==> src/rtl/arith_pipe.sv <==
// Two-stage pipelined add/sub/inc/dec/saturate/accumulate unit with valid/ready
// handshakes on both sides and a sticky overflow flag.
module arith_pipe #(
  parameter int unsigned WIDTH = 16
) (
  input  logic             clk,
  input  logic             rst,
  input  logic             in_valid,
  output logic             in_ready,
  input  logic [WIDTH-1:0] a,
  input  logic [WIDTH-1:0] b,
  input  logic [2:0]       code,
  input  logic             cin,
  output logic             out_valid,
  input  logic             out_ready,
  output logic [WIDTH-1:0] c,
  output logic             vout,
  output logic             cout,
  output logic             sticky_v,
  input  logic             clr_sticky
);

  localparam int unsigned MSB = WIDTH - 1;
  localparam int unsigned W1  = WIDTH + 1;
  localparam logic [WIDTH-1:0] MAX_POS = {1'b0, {(WIDTH-1){1'b1}}};
  localparam logic [WIDTH-1:0] MIN_NEG = {1'b1, {(WIDTH-1){1'b0}}};

  logic             s1_valid;
  logic [WIDTH-1:0] s1_a;
  logic [WIDTH-1:0] s1_b;
  logic [2:0]       s1_code;
  logic             s1_cin;
  logic [WIDTH-1:0] acc;

  logic             advance;
  logic             accept;
  logic [W1-1:0]    sum_add;
  logic [W1-1:0]    sum_sub;
  logic [WIDTH-1:0] sum_plain;
  logic [WIDTH-1:0] sum_acc;
  logic [WIDTH-1:0] res;
  logic             res_v;
  logic             res_co;
  logic             sat_ovf;

  assign advance  = !out_valid || out_ready;
  assign in_ready = !s1_valid || advance;
  assign accept   = in_valid && in_ready;

  // Stage 2 datapath, evaluated on the stage 1 contents
  always_comb begin
    sum_add   = {1'b0, s1_a} + {1'b0, s1_b} + W1'(s1_cin);
    sum_sub   = {1'b0, s1_a} - {1'b0, s1_b};
    sum_plain = s1_a + s1_b;
    sum_acc   = acc + s1_a;
    sat_ovf   = (s1_a[MSB] == s1_b[MSB]) && (sum_plain[MSB] != s1_a[MSB]);
    res       = '0;
    res_v     = 1'b0;
    res_co    = 1'b0;
    case (s1_code)
      3'b000: begin
        res   = sum_add[WIDTH-1:0];
        res_v = (s1_a[MSB] == s1_b[MSB]) && (res[MSB] != s1_a[MSB]);
      end
      3'b001: begin
        res    = sum_add[WIDTH-1:0];
        res_co = sum_add[WIDTH];
      end
      3'b010: begin
        res   = sum_sub[WIDTH-1:0];
        res_v = (s1_a[MSB] != s1_b[MSB]) && (res[MSB] != s1_a[MSB]);
      end
      3'b011: begin
        res    = sum_sub[WIDTH-1:0];
        res_co = sum_sub[WIDTH];
      end
      3'b100: begin
        res   = s1_a + WIDTH'(1);
        res_v = (s1_a == MAX_POS);
      end
      3'b101: begin
        res   = s1_a - WIDTH'(1);
        res_v = (s1_a == MIN_NEG);
      end
      3'b110: begin
        res   = sat_ovf ? (s1_a[MSB] ? MIN_NEG : MAX_POS) : sum_plain;
        res_v = sat_ovf;
      end
      default: begin
        res   = sum_acc;
        res_v = (acc[MSB] == s1_a[MSB]) && (sum_acc[MSB] != acc[MSB]);
      end
    endcase
  end

  always_ff @(posedge clk) begin
    if (rst) begin
      s1_valid  <= 1'b0;
      s1_a      <= '0;
      s1_b      <= '0;
      s1_code   <= '0;
      s1_cin    <= 1'b0;
      out_valid <= 1'b0;
      c         <= '0;
      vout      <= 1'b0;
      cout      <= 1'b0;
      acc       <= '0;
      sticky_v  <= 1'b0;
    end else begin
      if (accept) begin
        s1_valid <= 1'b1;
        s1_a     <= a;
        s1_b     <= b;
        s1_code  <= code;
        s1_cin   <= cin;
      end else if (advance) begin
        s1_valid <= 1'b0;
      end
      // Result registers only move when the consumer side can take a new one
      if (advance) begin
        out_valid <= s1_valid;
        if (s1_valid) begin
          c    <= res;
          vout <= res_v;
          cout <= res_co;
          if (s1_code == 3'b111) acc <= sum_acc;
        end
      end
      if (out_valid && out_ready && vout) sticky_v <= 1'b1;
      else if (clr_sticky)                sticky_v <= 1'b0;
    end
  end

endmodule

==> config.mk <==
export PLATFORM = ihp-sg13g2
export DESIGN_NAME = arith_pipe
export DESIGN_NICKNAME = d
export VERILOG_FILES = /design/src/rtl/arith_pipe.sv
export SDC_FILE = /design/constraint.sdc
export NUM_CORES = 1
export LEC_CHECK = 0
export BUFFER_PORTS_ARGS = -buffer_cell sg13g2_buf_2
export CAP_MARGIN = 20
export CORE_ASPECT_RATIO = 0.5
export CORE_MARGIN = 20
export CORE_UTILIZATION = 57
export CTS_BUF_LIST = sg13g2_buf_8
export CTS_CLUSTER_DIAMETER = 120
export DETAILED_ROUTE_END_ITERATION = 10
export HOLD_SLACK_MARGIN = 0.06
export PLACE_DENSITY = 0.8
export SYNTH_ARGS = -nofsm -noshare
export SYNTH_HDL_FRONTEND = slang
export SYNTH_SLANG_ARGS = --single-unit
==> constraint.sdc <==
create_clock -name clk -period 1.8 [get_ports clk]
set_input_delay 0.27 -clock clk [delete_from_list [all_inputs] [get_ports clk]]
set_output_delay 0.27 -clock clk [all_outputs]
set_load 0.02 [all_outputs]
==> results.txt, run 1 <==
The flow ran to the end, but the final reports show violations. The final reports fail on fanout limit, setup timing. The worst setup path is captured at a register. The number of antenna violations at the first check in global routing came out at 0. The final count of hold timing violations came out at 0. The final critical path time including I/O delays and setup came out at 2000 ps. For the worst setup path, the data required time is 1910 ps.

The port buffer count came out at 61. The CTS tree is built. Setup repair after global routing could not meet its margin everywhere.

The count of final max-slew check failures is 0. The share of the synthesized area in the top cell type came out at 26.4%. The post-route netlist has 14.1% of its cells at a drive strength greater than 1.

The number of failing setup endpoints in the final timing report is 22. The leakage power total came out at 0.458 uW. The end-of-flow core utilization is 75.8%. The global-route wire length before repair came out at 61,300 um.

The post-synthesis average cell area is 12.3 um2. The final critical path takes up 111% of the cycle. The number of max-cap violations came out at 0.

The data arrival time at the worst-slack endpoint is 2110 ps. The H-tree was split into 4 levels. The amount of wire on Metal3 after detailed routing came out at 18,500 um.

The clock network latency to the later pin of the worst-skew pair is 240 ps. The flow inserted 0 tap cells. Total power for the finished layout comes to 4690 uW. The relative max-transition margin came out at 84.8%.

The Metal2 wire length came out at 16,700 um. The routed wirelength normalized by instance count came out at 26.3 um. The synthesized instance count is 1,106.

The final global-route overflow total came out at 0. In the final design database the tool counted 1,580 nets. The worst setup path is of the register to register kind. The critical-path maximum fanout came out at 3.

The max-fanout violation count came out at 1. Among all flip-flop cells after synthesis, the most frequent one is sg13g2_dfrbpq_1. The layout-stage area growth over the synthesis result came out at 28.8%. The chip width is 258 um. Summed over all layers, the routed wires come to 40,600 um. The violation count after the first detailed-route iteration came out at 992. After layout, the worst setup slack is -198 ps.

The floorplan has 28 rows. The final estimated routing congestion in global placement is 0.607. The share of synthesized area occupied by flip-flops and latches is 26.4%.

The detail-routed via count per cell came out at 6.38. The number of synthesized register bits came out at 73. The cell sitting at the root of the clock tree is a sg13g2_buf_8. The starting density of the core came out at 58.8%. The post-place setup slack is -250 ps. The clock sink count came out at 73. The maximum number of pins on one net before global-route repair is 17. The path type of the worst min-delay path is primary input to register.

The I/O pin count came out at 62. In the post-synthesis netlist, the cell with the most instances is sg13g2_nand2_1. By area the synthesized netlist is led by sg13g2_dfrbpq_1 (26%), sg13g2_xnor2_1 (8.4%), sg13g2_nand2_1 (7.8%).

The number of buffers created by CTS is 17. The wire length on Metal4 came out at 3830 um. The ratio of total power to cell area is 268 mW/mm2. The die outline area came out at 0.0385 mm2. The mapped cell area is 0.0136 mm2. The post-DP HPWL is 31,800 um. The post-CTS clock slew at the launch and capture registers of the worst setup and hold paths came out at 30 ps. sg13g2_dfrbpq_1 takes more of the synthesized area than any other cell. For this run, the number of Yosys warnings is 1. VDD sags by at most 5.08 mV.

The detailed router placed 9,849 vias in this run. 0 antenna diodes ended up in the layout. The maximum count of clock buffers along a single path is 2. The final antenna-violating net count is 0.

For the pin with the worst max-slew slack, the measured transition is 382 ps. The height of the die came out at 149 um. The number of detailed-routing iterations run before antenna repair came out at 5. For this run, the top clock speed supported by timing is 501 MHz.

The commonest cells after synthesis are sg13g2_nand2_1 (146), sg13g2_nor2_1 (118), sg13g2_a21oi_1 (99), sg13g2_o21ai_1 (99), sg13g2_xnor2_1 (79). On the final layout, the worst clock skew is 7.13 ps. In this run, distinct cell masters in the synthesized netlist total 36.

The total global routing track utilization is 13.8%. The detailed-route DRC error count came out at 0. The launching element type of the critical path is a register. The via count of the first global-routing pass is 9,279. The floorplan core area came out at 0.0231 mm2.
-- routing by layer --
layer / GRT usage [%] / up-vias / part of all wire [%]
Metal1: - / 4634 / -
Metal2: 30.4 / 4331 / 41
Metal3: 23.5 / 786 / 46
Metal4: 0.614 / 98 / 9.4
Metal5: 1.23 / - / 4.0
-- final timing paths --
check / startpoint / slack, ps / to / depth (start not counted)
max: s1_b[5] / -200 / c[13] / 15
min: a[2] / 200 / s1_a[2] / 3
max reg2reg: s1_b[5] / -200 / c[13] / 15
min reg2reg: sticky_v / 330 / sticky_v / 2
-- power by group --
group	switching [uW]	internal, uW	total, uW
Combinational	689	469	1160
Clock	496	699	1200
Sequential	46.0	2290	2330
-- kinds of logic (layout without fill, tap and decap cells) --
family	Yosys count	in the layout	synth area share, %
AOI/OAI and AO/OA	286	286	21.5
xor gates and xnor gates	103	103	11.0
buffers and inverters	149	515	9.59
DFF	73	73	26.4
muxes	9	9	1.20
other	1	73	0.0535
and+or+nand+nor	485	485	30.2
-- repair_timing --
action                                  in CTS  in global routing
setup buffers                               46                 21
gates resized for setup                     57                 27
hold buffers                                 0                  0
endpoints found under the setup margin      23                 24
pin swaps                                   71                 48
-- area by class of cell --
cell class,instances,area (um2)
Multi-Input combinational cell,883,8890
Fill cell,1052,5580
Timing Repair Buffer,455,3820
Sequential cell,73,3600
Tie cell,73,530
Clock buffer,17,401
Inverter,36,200
Clock inverter,7,38.1
-- per-stage QoR --
step           instances  hold slack [ps]  area (um2)  TNS (ps)
2_1_floorplan       1178              291       14100     -66.7
3_3_place_gp        1463              290       16200     -1450
3_5_place_dp        1463              323       16200     -2940
4_1_cts             1530              183       17200      -534
5_1_grt             1544              172       17500     -5230
6_report            1544              204       17500     -2750
-- sequential cells by signal, summed over array words and instances (netlist names) --
name       cells
cout           1
c             16
s1_cin         1
s1_a          16
out_valid      1
vout           1
s1_b          16
s1_code        3
s1_valid       1
acc           16
sticky_v       1
-- critical path: stages, from the launching register on --
cell and delay [ps]:
sg13g2_dfrbpq_1 220, sg13g2_xnor2_1 180, sg13g2_buf_1 130, sg13g2_nor3_2 60
sg13g2_buf_1 90, sg13g2_a221oi_1 150, sg13g2_buf_2 130, sg13g2_o21ai_1 60
sg13g2_buf_2 120, sg13g2_buf_8 80, sg13g2_o21ai_1 160, sg13g2_nor2b_1 70
sg13g2_o21ai_1 100, sg13g2_nand4_1 120, sg13g2_a221oi_1 140, sg13g2_nor2_1 70
-- cell usage in the layout, fill, tap and decap left out, drive strengths merged, types with 43 or more instances in the layout --
master and count:
a21oi 101, o21ai 99, nor2 118, nand3 47, buf 472, nand2 148, xnor2 79, dfrbpq 73
tiehi 73, inv 43
Note: power is estimated with default switching activity, not from simulation.
==> run 2: changes to the inputs <==
ABC_AREA = 1   (was unset)
PLACE_DENSITY = 0.81   (was 0.8)
==> run 2 against run 1 <==
  * The run still ends with fanout limit, setup timing unresolved
  * Register-to-register slack got worse by 100 ps
  * Sequential share of layout area rose by 2.6 points
  * Clock skew about the same
  * Die area fell by 12%
  * Clock power about the same
  * Synthesized area down 15%
  * Worst hold slack better by 31 ps
  * Sequential power about the same
  * Cell count decreased by 6.7%
  * First-iteration DRC count fell by 11%
  * Largest cell class unchanged
  * Highest routed layer unchanged
==> results.txt, run 2 <==
The critical-path maximum fanout came out at 4 (+1). The routed via count came out at 8,407 (-15%). The final-layout fill cell count is 759 (-28%). Among all flip-flop cells after synthesis, the most frequent one is sg13g2_dfrbpq_1.

The number of levels the H-tree was split into came out at 4 (unchanged). The leakage power total came out at 0.333 uW (-27%). The hold slack came to 235 ps (+30.7 ps). By area the synthesized netlist is led by sg13g2_dfrbpq_1 (31%), sg13g2_nand2_1 (11%), sg13g2_o21ai_1 (10%). The aggregate routed wire length is 33,100 um (-19%). The final critical-path share of the clock period is 117% (+5.7 points). The library cells used most frequently in the layout, excluding fill and tap cells, are sg13g2_buf_1 (294), sg13g2_nand2_1 (134), sg13g2_o21ai_1 (128), sg13g2_inv_1 (127), sg13g2_a21oi_1 (110). The actual slew at the worst max-slew pin is 342 ps (-40.0 ps). The mapped cell area is 0.0115 mm2 (-15%). The relative max-transition margin is 86.4% (+1.6 points). The I/O pin count is 62 (unchanged).

The max-fanout violation count is 1 (unchanged). The clock sink count was 73 (unchanged). Setup repair after global routing could not meet its margin everywhere.

The count of final max-slew check failures is 0 (unchanged). The standard-cell row count came out at 25 (-11%). The die outline area came out at 0.0339 mm2 (-12%). The synthesized instance count is 1,000 (-9.6%). The highest attainable clock frequency is 476 MHz (-4.9%). The number of distinct library cell variants in the gate-level netlist after synthesis came out at 32 (-11%). The total global routing track utilization came out at 12.7% (-1.0 points).

The final global-route overflow total is 0 (unchanged). The tree is rooted in a sg13g2_buf_8. The clock network latency to the later pin of the worst-skew pair is 230 ps (about the same).

The number of warning messages in the yosys log came out at 1 (unchanged). The maximum count of clock buffers along a single path was 2 (unchanged). The antenna diode count came out at 0 (unchanged). The minimum setup slack in the final design is -300 ps (-102 ps).

The path type of the worst min-delay path is primary input to register. The data arrival time at the worst-slack endpoint came out at 2200 ps (+90 ps). The number of max-cap violations is 0 (unchanged). The via count of the first global-routing pass came out at 8,116 (-13%). The final critical path time including I/O delays and setup is 2100 ps (+102 ps).

The share of synthesized area occupied by flip-flops and latches is 31.0% (+4.6 points). The starting density of the core is 60.8% (+2.0 points). The end-of-flow core utilization is 82.0% (+6.2 points). The final antenna-violating net count was 0 (unchanged). The data required time at the worst endpoint was 1900 ps (about the same). The setup path with the least slack is of type register to register. The checks that failed: fanout limit, setup timing. The height of the die was 141 um (-5.7%). The number of placed instances, taps included came to 1,340 (-8.4%).

The final cell count without fillers is 1,441 (-6.7%). The number of buffers created by CTS is 17 (unchanged). The floorplan core area came to 0.0190 mm2 (-18%). The port buffer count is 61 (unchanged). The number of antenna violations at the first check in global routing is 0 (unchanged). The net count reported at finish came out at 1,469 (-7.0%). The global-route wire length before repair came out at 51,000 um (-17%). The worst ir drop on vdd came to 18.3 mV (+260%). The total power of the final layout came out at 4800 uW (+2.4%). The chip width came out at 241 um (-6.6%).

STA classifies the critical path endpoint as a register. The largest area contributor in the netlist is sg13g2_dfrbpq_1. The detail-routed via count per cell was 5.83 (-8.5%). The worst clock skew came out at 6.64 ps (-0.486 ps). The post-CTS clock slew at the launch and capture registers of the worst setup and hold paths came out at 30 ps (about the same). The number of detailed-routing iterations run before antenna repair came out at 5 (unchanged). The hold buffer count at cts came out at 0 (unchanged). The share of the synthesized area in the top cell type is 31.0% (+4.6 points). The ratio of total power to cell area came out at 309 mW/mm2 (+15%). The share of cells above drive strength 1 came to 17.7% (+3.6 points). The post-DP HPWL is 24,500 um (-23%).

The final count of hold timing violations came to 0 (unchanged). The run finished, with violations left. The well tap count was 0 (unchanged). The number of synthesized register bits is 73 (unchanged). The commonest cells after synthesis are sg13g2_nand2_1 (177), sg13g2_o21ai_1 (128), sg13g2_a21oi_1 (124).

TritonCTS built the clock tree. The launching element type of the critical path is a register. The maximum number of pins on one net before global-route repair came out at 17 (unchanged). The area growth from synthesis to layout is 34.7%. The number of failing setup endpoints in the final timing report is 22 (unchanged). The final estimated routing congestion in global placement was 0.582 (-4.1%). In the post-synthesis netlist, the cell with the most instances is sg13g2_nand2_1. The violation count after the first detailed-route iteration was 886 (-11%). The most common cell after layout, fill and taps aside is sg13g2_buf_1. The detailed-route DRC error count is 0 (unchanged). The routed wirelength normalized by instance count was 22.9 um (-13%).

The post-synthesis average cell area is 11.5 um2 (-6.0%).
run 2: cell count changes after synthesis, moves of 26 or more:
cell	delta
sg13g2_a221oi_1	-28
sg13g2_a22oi_1	-29
sg13g2_buf_1	-35
sg13g2_nand2_1	+31
sg13g2_o21ai_1	+29
sg13g2_xnor2_1	-47
sg13g2_nor3_1	-26
sg13g2_nor2_1	-31
sg13g2_inv_1	+84
run 2: stage by stage:
stage | worst slack, ps | cell area [um2] | TNS [ps]
after detailed placement | -296 | 14100 | -3200
after CTS | -174 | 15400 | -1990
after floorplan | -24.7 | 12100 | -39.7
after global placement | -185 | 14100 | -1870
final | -300 | 15500 | -4180
after global routing | -492 | 15500 | -7030
run 2: worst max-delay path, stage by stage, from the launching register on:
cell             delay, ps
sg13g2_dfrbpq_2        220
sg13g2_nand2_2          80
sg13g2_inv_1            50
sg13g2_a21oi_2          40
sg13g2_nand2_2          40
sg13g2_nand3_1         130
sg13g2_nand3_1         100
sg13g2_nand3_1         110
sg13g2_nand2_2          70
sg13g2_buf_2            90
sg13g2_nand3_1         100
sg13g2_nand2_2          60
sg13g2_nand2b_1         70
sg13g2_nand2b_1         80
sg13g2_nand3b_1        130
sg13g2_nand2b_1         90
sg13g2_nand3_1          80
sg13g2_nand2b_1         80
sg13g2_nand3_1         100
sg13g2_nand2_2          60
sg13g2_nand2_2          70
sg13g2_buf_1            80
sg13g2_a21oi_1          60
run 2: logic make-up (layout without fill, tap and decap cells):
family,Yosys count,count (layout),synth area share (%)
compound gates,268,268,21.7
xor+xnor,42,42,5.28
buf+inv,180,549,10.8
other cells,1,73,0.0629
simple gates,436,436,31.2
flops,73,73,31.0
run 2: power breakdown:
part           switching [uW]  internal (uW)
combinational             741            479
clock                     514            713
sequential               52.9           2300
run 2: area by class of cell:
cell class	instances	area, um2	share of cell area (%)
Multi-Input combinational cell	746	7040	45.3
Clock inverter	15	81.6	0.525
Timing Repair Buffer	386	3130	20.1
Tie cell	73	530	3.41
Inverter	131	769	4.95
Clock buffer	17	401	2.58
Sequential cell	73	3590	23.1
run 2: path summary, 6_finish.rpt:
kind | start | end | slack [ps] | depth (start not counted)
setup / recovery | s1_a[1] | acc[14] | -300 | 22
hold reg to reg | sticky_v | sticky_v | 310 | 2
hold / removal | out_ready | sticky_v | 240 | 3
setup reg to reg | s1_a[1] | acc[14] | -300 | 22
run 2: per-layer routing:
| metal | global-route usage [%] | routed length [um] | up-vias |
|---|---|---|---|
| Metal2 | 29.7 | 14500 | 3701 |
| Metal1 | - | - | 4091 |
| Metal4 | 1.31 | 3540 | 21 |
| Metal3 | 21.1 | 14900 | 594 |
| Metal5 | 0 | 119 | - |
run 2: repair_timing:
item,in CTS,in global routing
setup buffers,111,21
pin swaps,45,41
gates resized for setup,64,47
endpoints found under the setup margin,22,26
endpoints found under the hold margin,0,0
==> run 3: changes to the inputs <==
REMOVE_ABC_BUFFERS = 1   (was unset)
==> run 3 against run 2 <==
  * Count of clock-buffer cells in the layout unchanged
  * Non-clock buffer count increased by 22
  * Clock skew about the same
  * Register-to-register slack got worse by 40 ps
  * Global-route usage increased by 0.18 points
  * Sequential power about the same
  * Flip-flop and latch count unchanged
  * Cell area about the same
  * The flow still finishes with violations (fanout limit, setup timing)
  * Combinational power about the same
  * Via count increased by 1.8%
==> results.txt, run 3 (synthesized netlist as in run 2, its figures left out) <==
Leaving out fill and tap cells, the most frequent cell in the layout is sg13g2_buf_1. The final antenna-violating net count was 0 (unchanged). The net count reported at finish came out at 1,491 (+1.5%).

Setup repair after global routing could not meet its margin everywhere. The total power of the final layout is 4780 uW (-0.51%). The well tap count came out at 0 (unchanged).

The amount of wire on Metal3 after detailed routing was 15,200 um (+2.3%). The top cell types in the final layout, fill and taps aside, are sg13g2_buf_1 (316), sg13g2_nand2_1 (155), sg13g2_o21ai_1 (128), sg13g2_inv_1 (120), sg13g2_a21oi_1 (115). The starting density of the core is 60.8% (unchanged). The worst setup path is launched from a register. The maximum number of pins on one net before global-route repair is 17 (unchanged). The Metal2 wire length is 14,400 um (-0.71%). The final critical-path share of the clock period came out at 119% (+2.4 points). The worst ir drop on vdd is 7.58 mV (-59%). The checks that failed: fanout limit, setup timing.

The via count of the first global-routing pass is 8,036 (-0.99%). The leakage power total is 0.324 uW (-2.8%). The tree is rooted in a sg13g2_buf_8. The final global-route overflow total came out at 0 (unchanged). The violation count after the first detailed-route iteration is 764 (-14%). The die outline area came out at 0.0339 mm2 (unchanged). The data required time at the worst endpoint came out at 1910 ps (about the same). The number of max-cap violations is 0 (unchanged). The ratio of total power to cell area is 307 mW/mm2 (-0.58%). The routed wirelength normalized by instance count came out at 23.1 um (+0.58%).

The number of antenna violations at the first check in global routing came to 0 (unchanged). The I/O pin count came out at 62 (unchanged). The post-CTS clock slew at the launch and capture registers of the worst setup and hold paths came out at 30 ps (about the same). The hold slack is 227 ps (-7.66 ps). The max-fanout violation count came out at 1 (unchanged). The data arrival time at the worst-slack endpoint is 2250 ps (+50 ps).

The final cell count without fillers is 1,455 (+0.97%). The layout-stage area growth over the synthesis result came to 34.8% (about the same). The wire length on Metal4 came out at 3690 um (+4.1%). The height of the die came out at 141 um (unchanged). The port buffer count is 61 (unchanged). The total global routing track utilization is 12.9% (+0.18 points).

The routed via count is 8,560 (+1.8%). The critical-path maximum fanout came out at 6 (+2). The global-route wire length before repair is 51,400 um (+0.85%). The floorplan core area came to 0.0190 mm2 (unchanged). The detailed-route DRC error count came to 0 (unchanged). The final estimated routing congestion in global placement came out at 0.518 (-11%).

The minimum setup slack in the final design was -343 ps (-42.9 ps). The antenna diode count is 0 (unchanged). The highest attainable clock frequency came out at 467 MHz (-2.0%). Counting stages on the worst path, the most repeated cell is sg13g2_nand2_2. The actual slew at the worst max-slew pin is 322 ps (-20.4 ps). The final critical path time including I/O delays and setup came out at 2140 ps (+42.9 ps). The number of levels the H-tree was split into is 4 (unchanged). The clock sink count was 73 (unchanged). The critical path start-end classification is register to register. The number of buffers created by CTS is 17 (unchanged). The maximum count of clock buffers along a single path came out at 2 (unchanged). The run finished, with violations left. The aggregate routed wire length is 33,600 um (+1.6%).

The post-DP HPWL is 25,300 um (+2.9%). The post-place setup slack came to -323 ps (-26.5 ps). The largest individual stage delay along the critical path comes from the cell sg13g2_dfrbpq_2. The worst clock skew is 6.69 ps (+0.0511 ps). The final count of hold timing violations is 0 (unchanged).

The number of failing setup endpoints in the final timing report came to 21 (-4.5%). The relative max-transition margin came to 87.2% (+0.81 points). The path type of the worst min-delay path is primary input to register. The number of detailed-routing iterations run before antenna repair came out at 5 (unchanged). Traced cell by cell, the critical path runs through nor2_2, o21ai_1, nand2_2, o21ai_1, nand2_2, nand2_2, nand2_2, nand3_1, nand3_1, buf_2, nand2_2, nand3_1, nand2_2, buf_1, nand3_1, nand2_2, a21oi_2, o21ai_1, nand4_1, nand2_1, a21oi_1. The clock network latency to the later pin of the worst-skew pair came out at 230 ps (about the same). The chip width is 241 um (unchanged).

The share of cells above drive strength 1 came out at 15.3% (-2.4 points). The standard-cell row count was 25 (unchanged). The hold buffer count at cts is 0 (unchanged). The largest stage delay on the critical path came out at 220 ps (about the same). The count of final max-slew check failures is 0 (unchanged).

The type of element capturing the critical path is a register. The CTS tree is built. The detail-routed via count per cell came to 5.88 (+0.84%).

The number of placed instances, taps included is 1,370 (+2.2%).
run 3: cell types whose count changed in the layout (fill, tap and decap cells not counted), sizes merged:
| cell | delta |
|---|---|
| buf | +22 |
| inv | -8 |
run 3: worst max-delay path: cells and delay by family, from the launching register on:
family	cells	cell delay (ps)
buf+inv	2	190
flops	1	220
compound gates	5	450
simple gates	14	1160
run 3: final timing paths:
| check | from | to | slack, ps | cells past startpoint |
|---|---|---|---|---|
| hold / removal | out_ready | sticky_v | 230 | 3 |
| hold reg to reg | sticky_v | sticky_v | 300 | 2 |
| setup reg to reg | s1_a[0] | c[12] | -340 | 21 |
| setup / recovery | s1_a[0] | c[12] | -340 | 21 |
run 3: final cells by class:
class,count,area (um2)
Clock inverter,7,38.1
Sequential cell,73,3590
Inverter,131,782
Fill cell,784,3410
Tie cell,73,530
Timing Repair Buffer,408,3290
Clock buffer,17,401
Multi-Input combinational cell,746,6910
run 3: metrics by stage:
step           instance area (um2)  setup TNS, ps  util, %
3_3_place_gp                 14300          -2580     75.3
2_1_floorplan                11600          -5700        -
3_5_place_dp                 14300          -3980     75.3
4_1_cts                      15300          -2040     80.9
5_1_grt                      15600          -6680     82.0
6_report                     15600          -4060     82.0
run 3: where the power goes:
group,internal (uW),total [uW],switching (uW)
sequential,2300,2360,52.2
combinational,488,1240,748
clock,698,1190,488
run 3: routing by layer:
layer	part of all wire, %	GRT usage [%]
Metal2	43	30.1
Metal3	45	21.7
Metal4	11	0.957
Metal5	0.75	0.0508
run 3: timing repair:
action,in CTS,in global routing
pin swaps,35,34
resized for setup,53,30
gates cloned,0,0
setup buffers,52,19
endpoints found under the hold margin,0,0
setup endpoints to repair,22,23
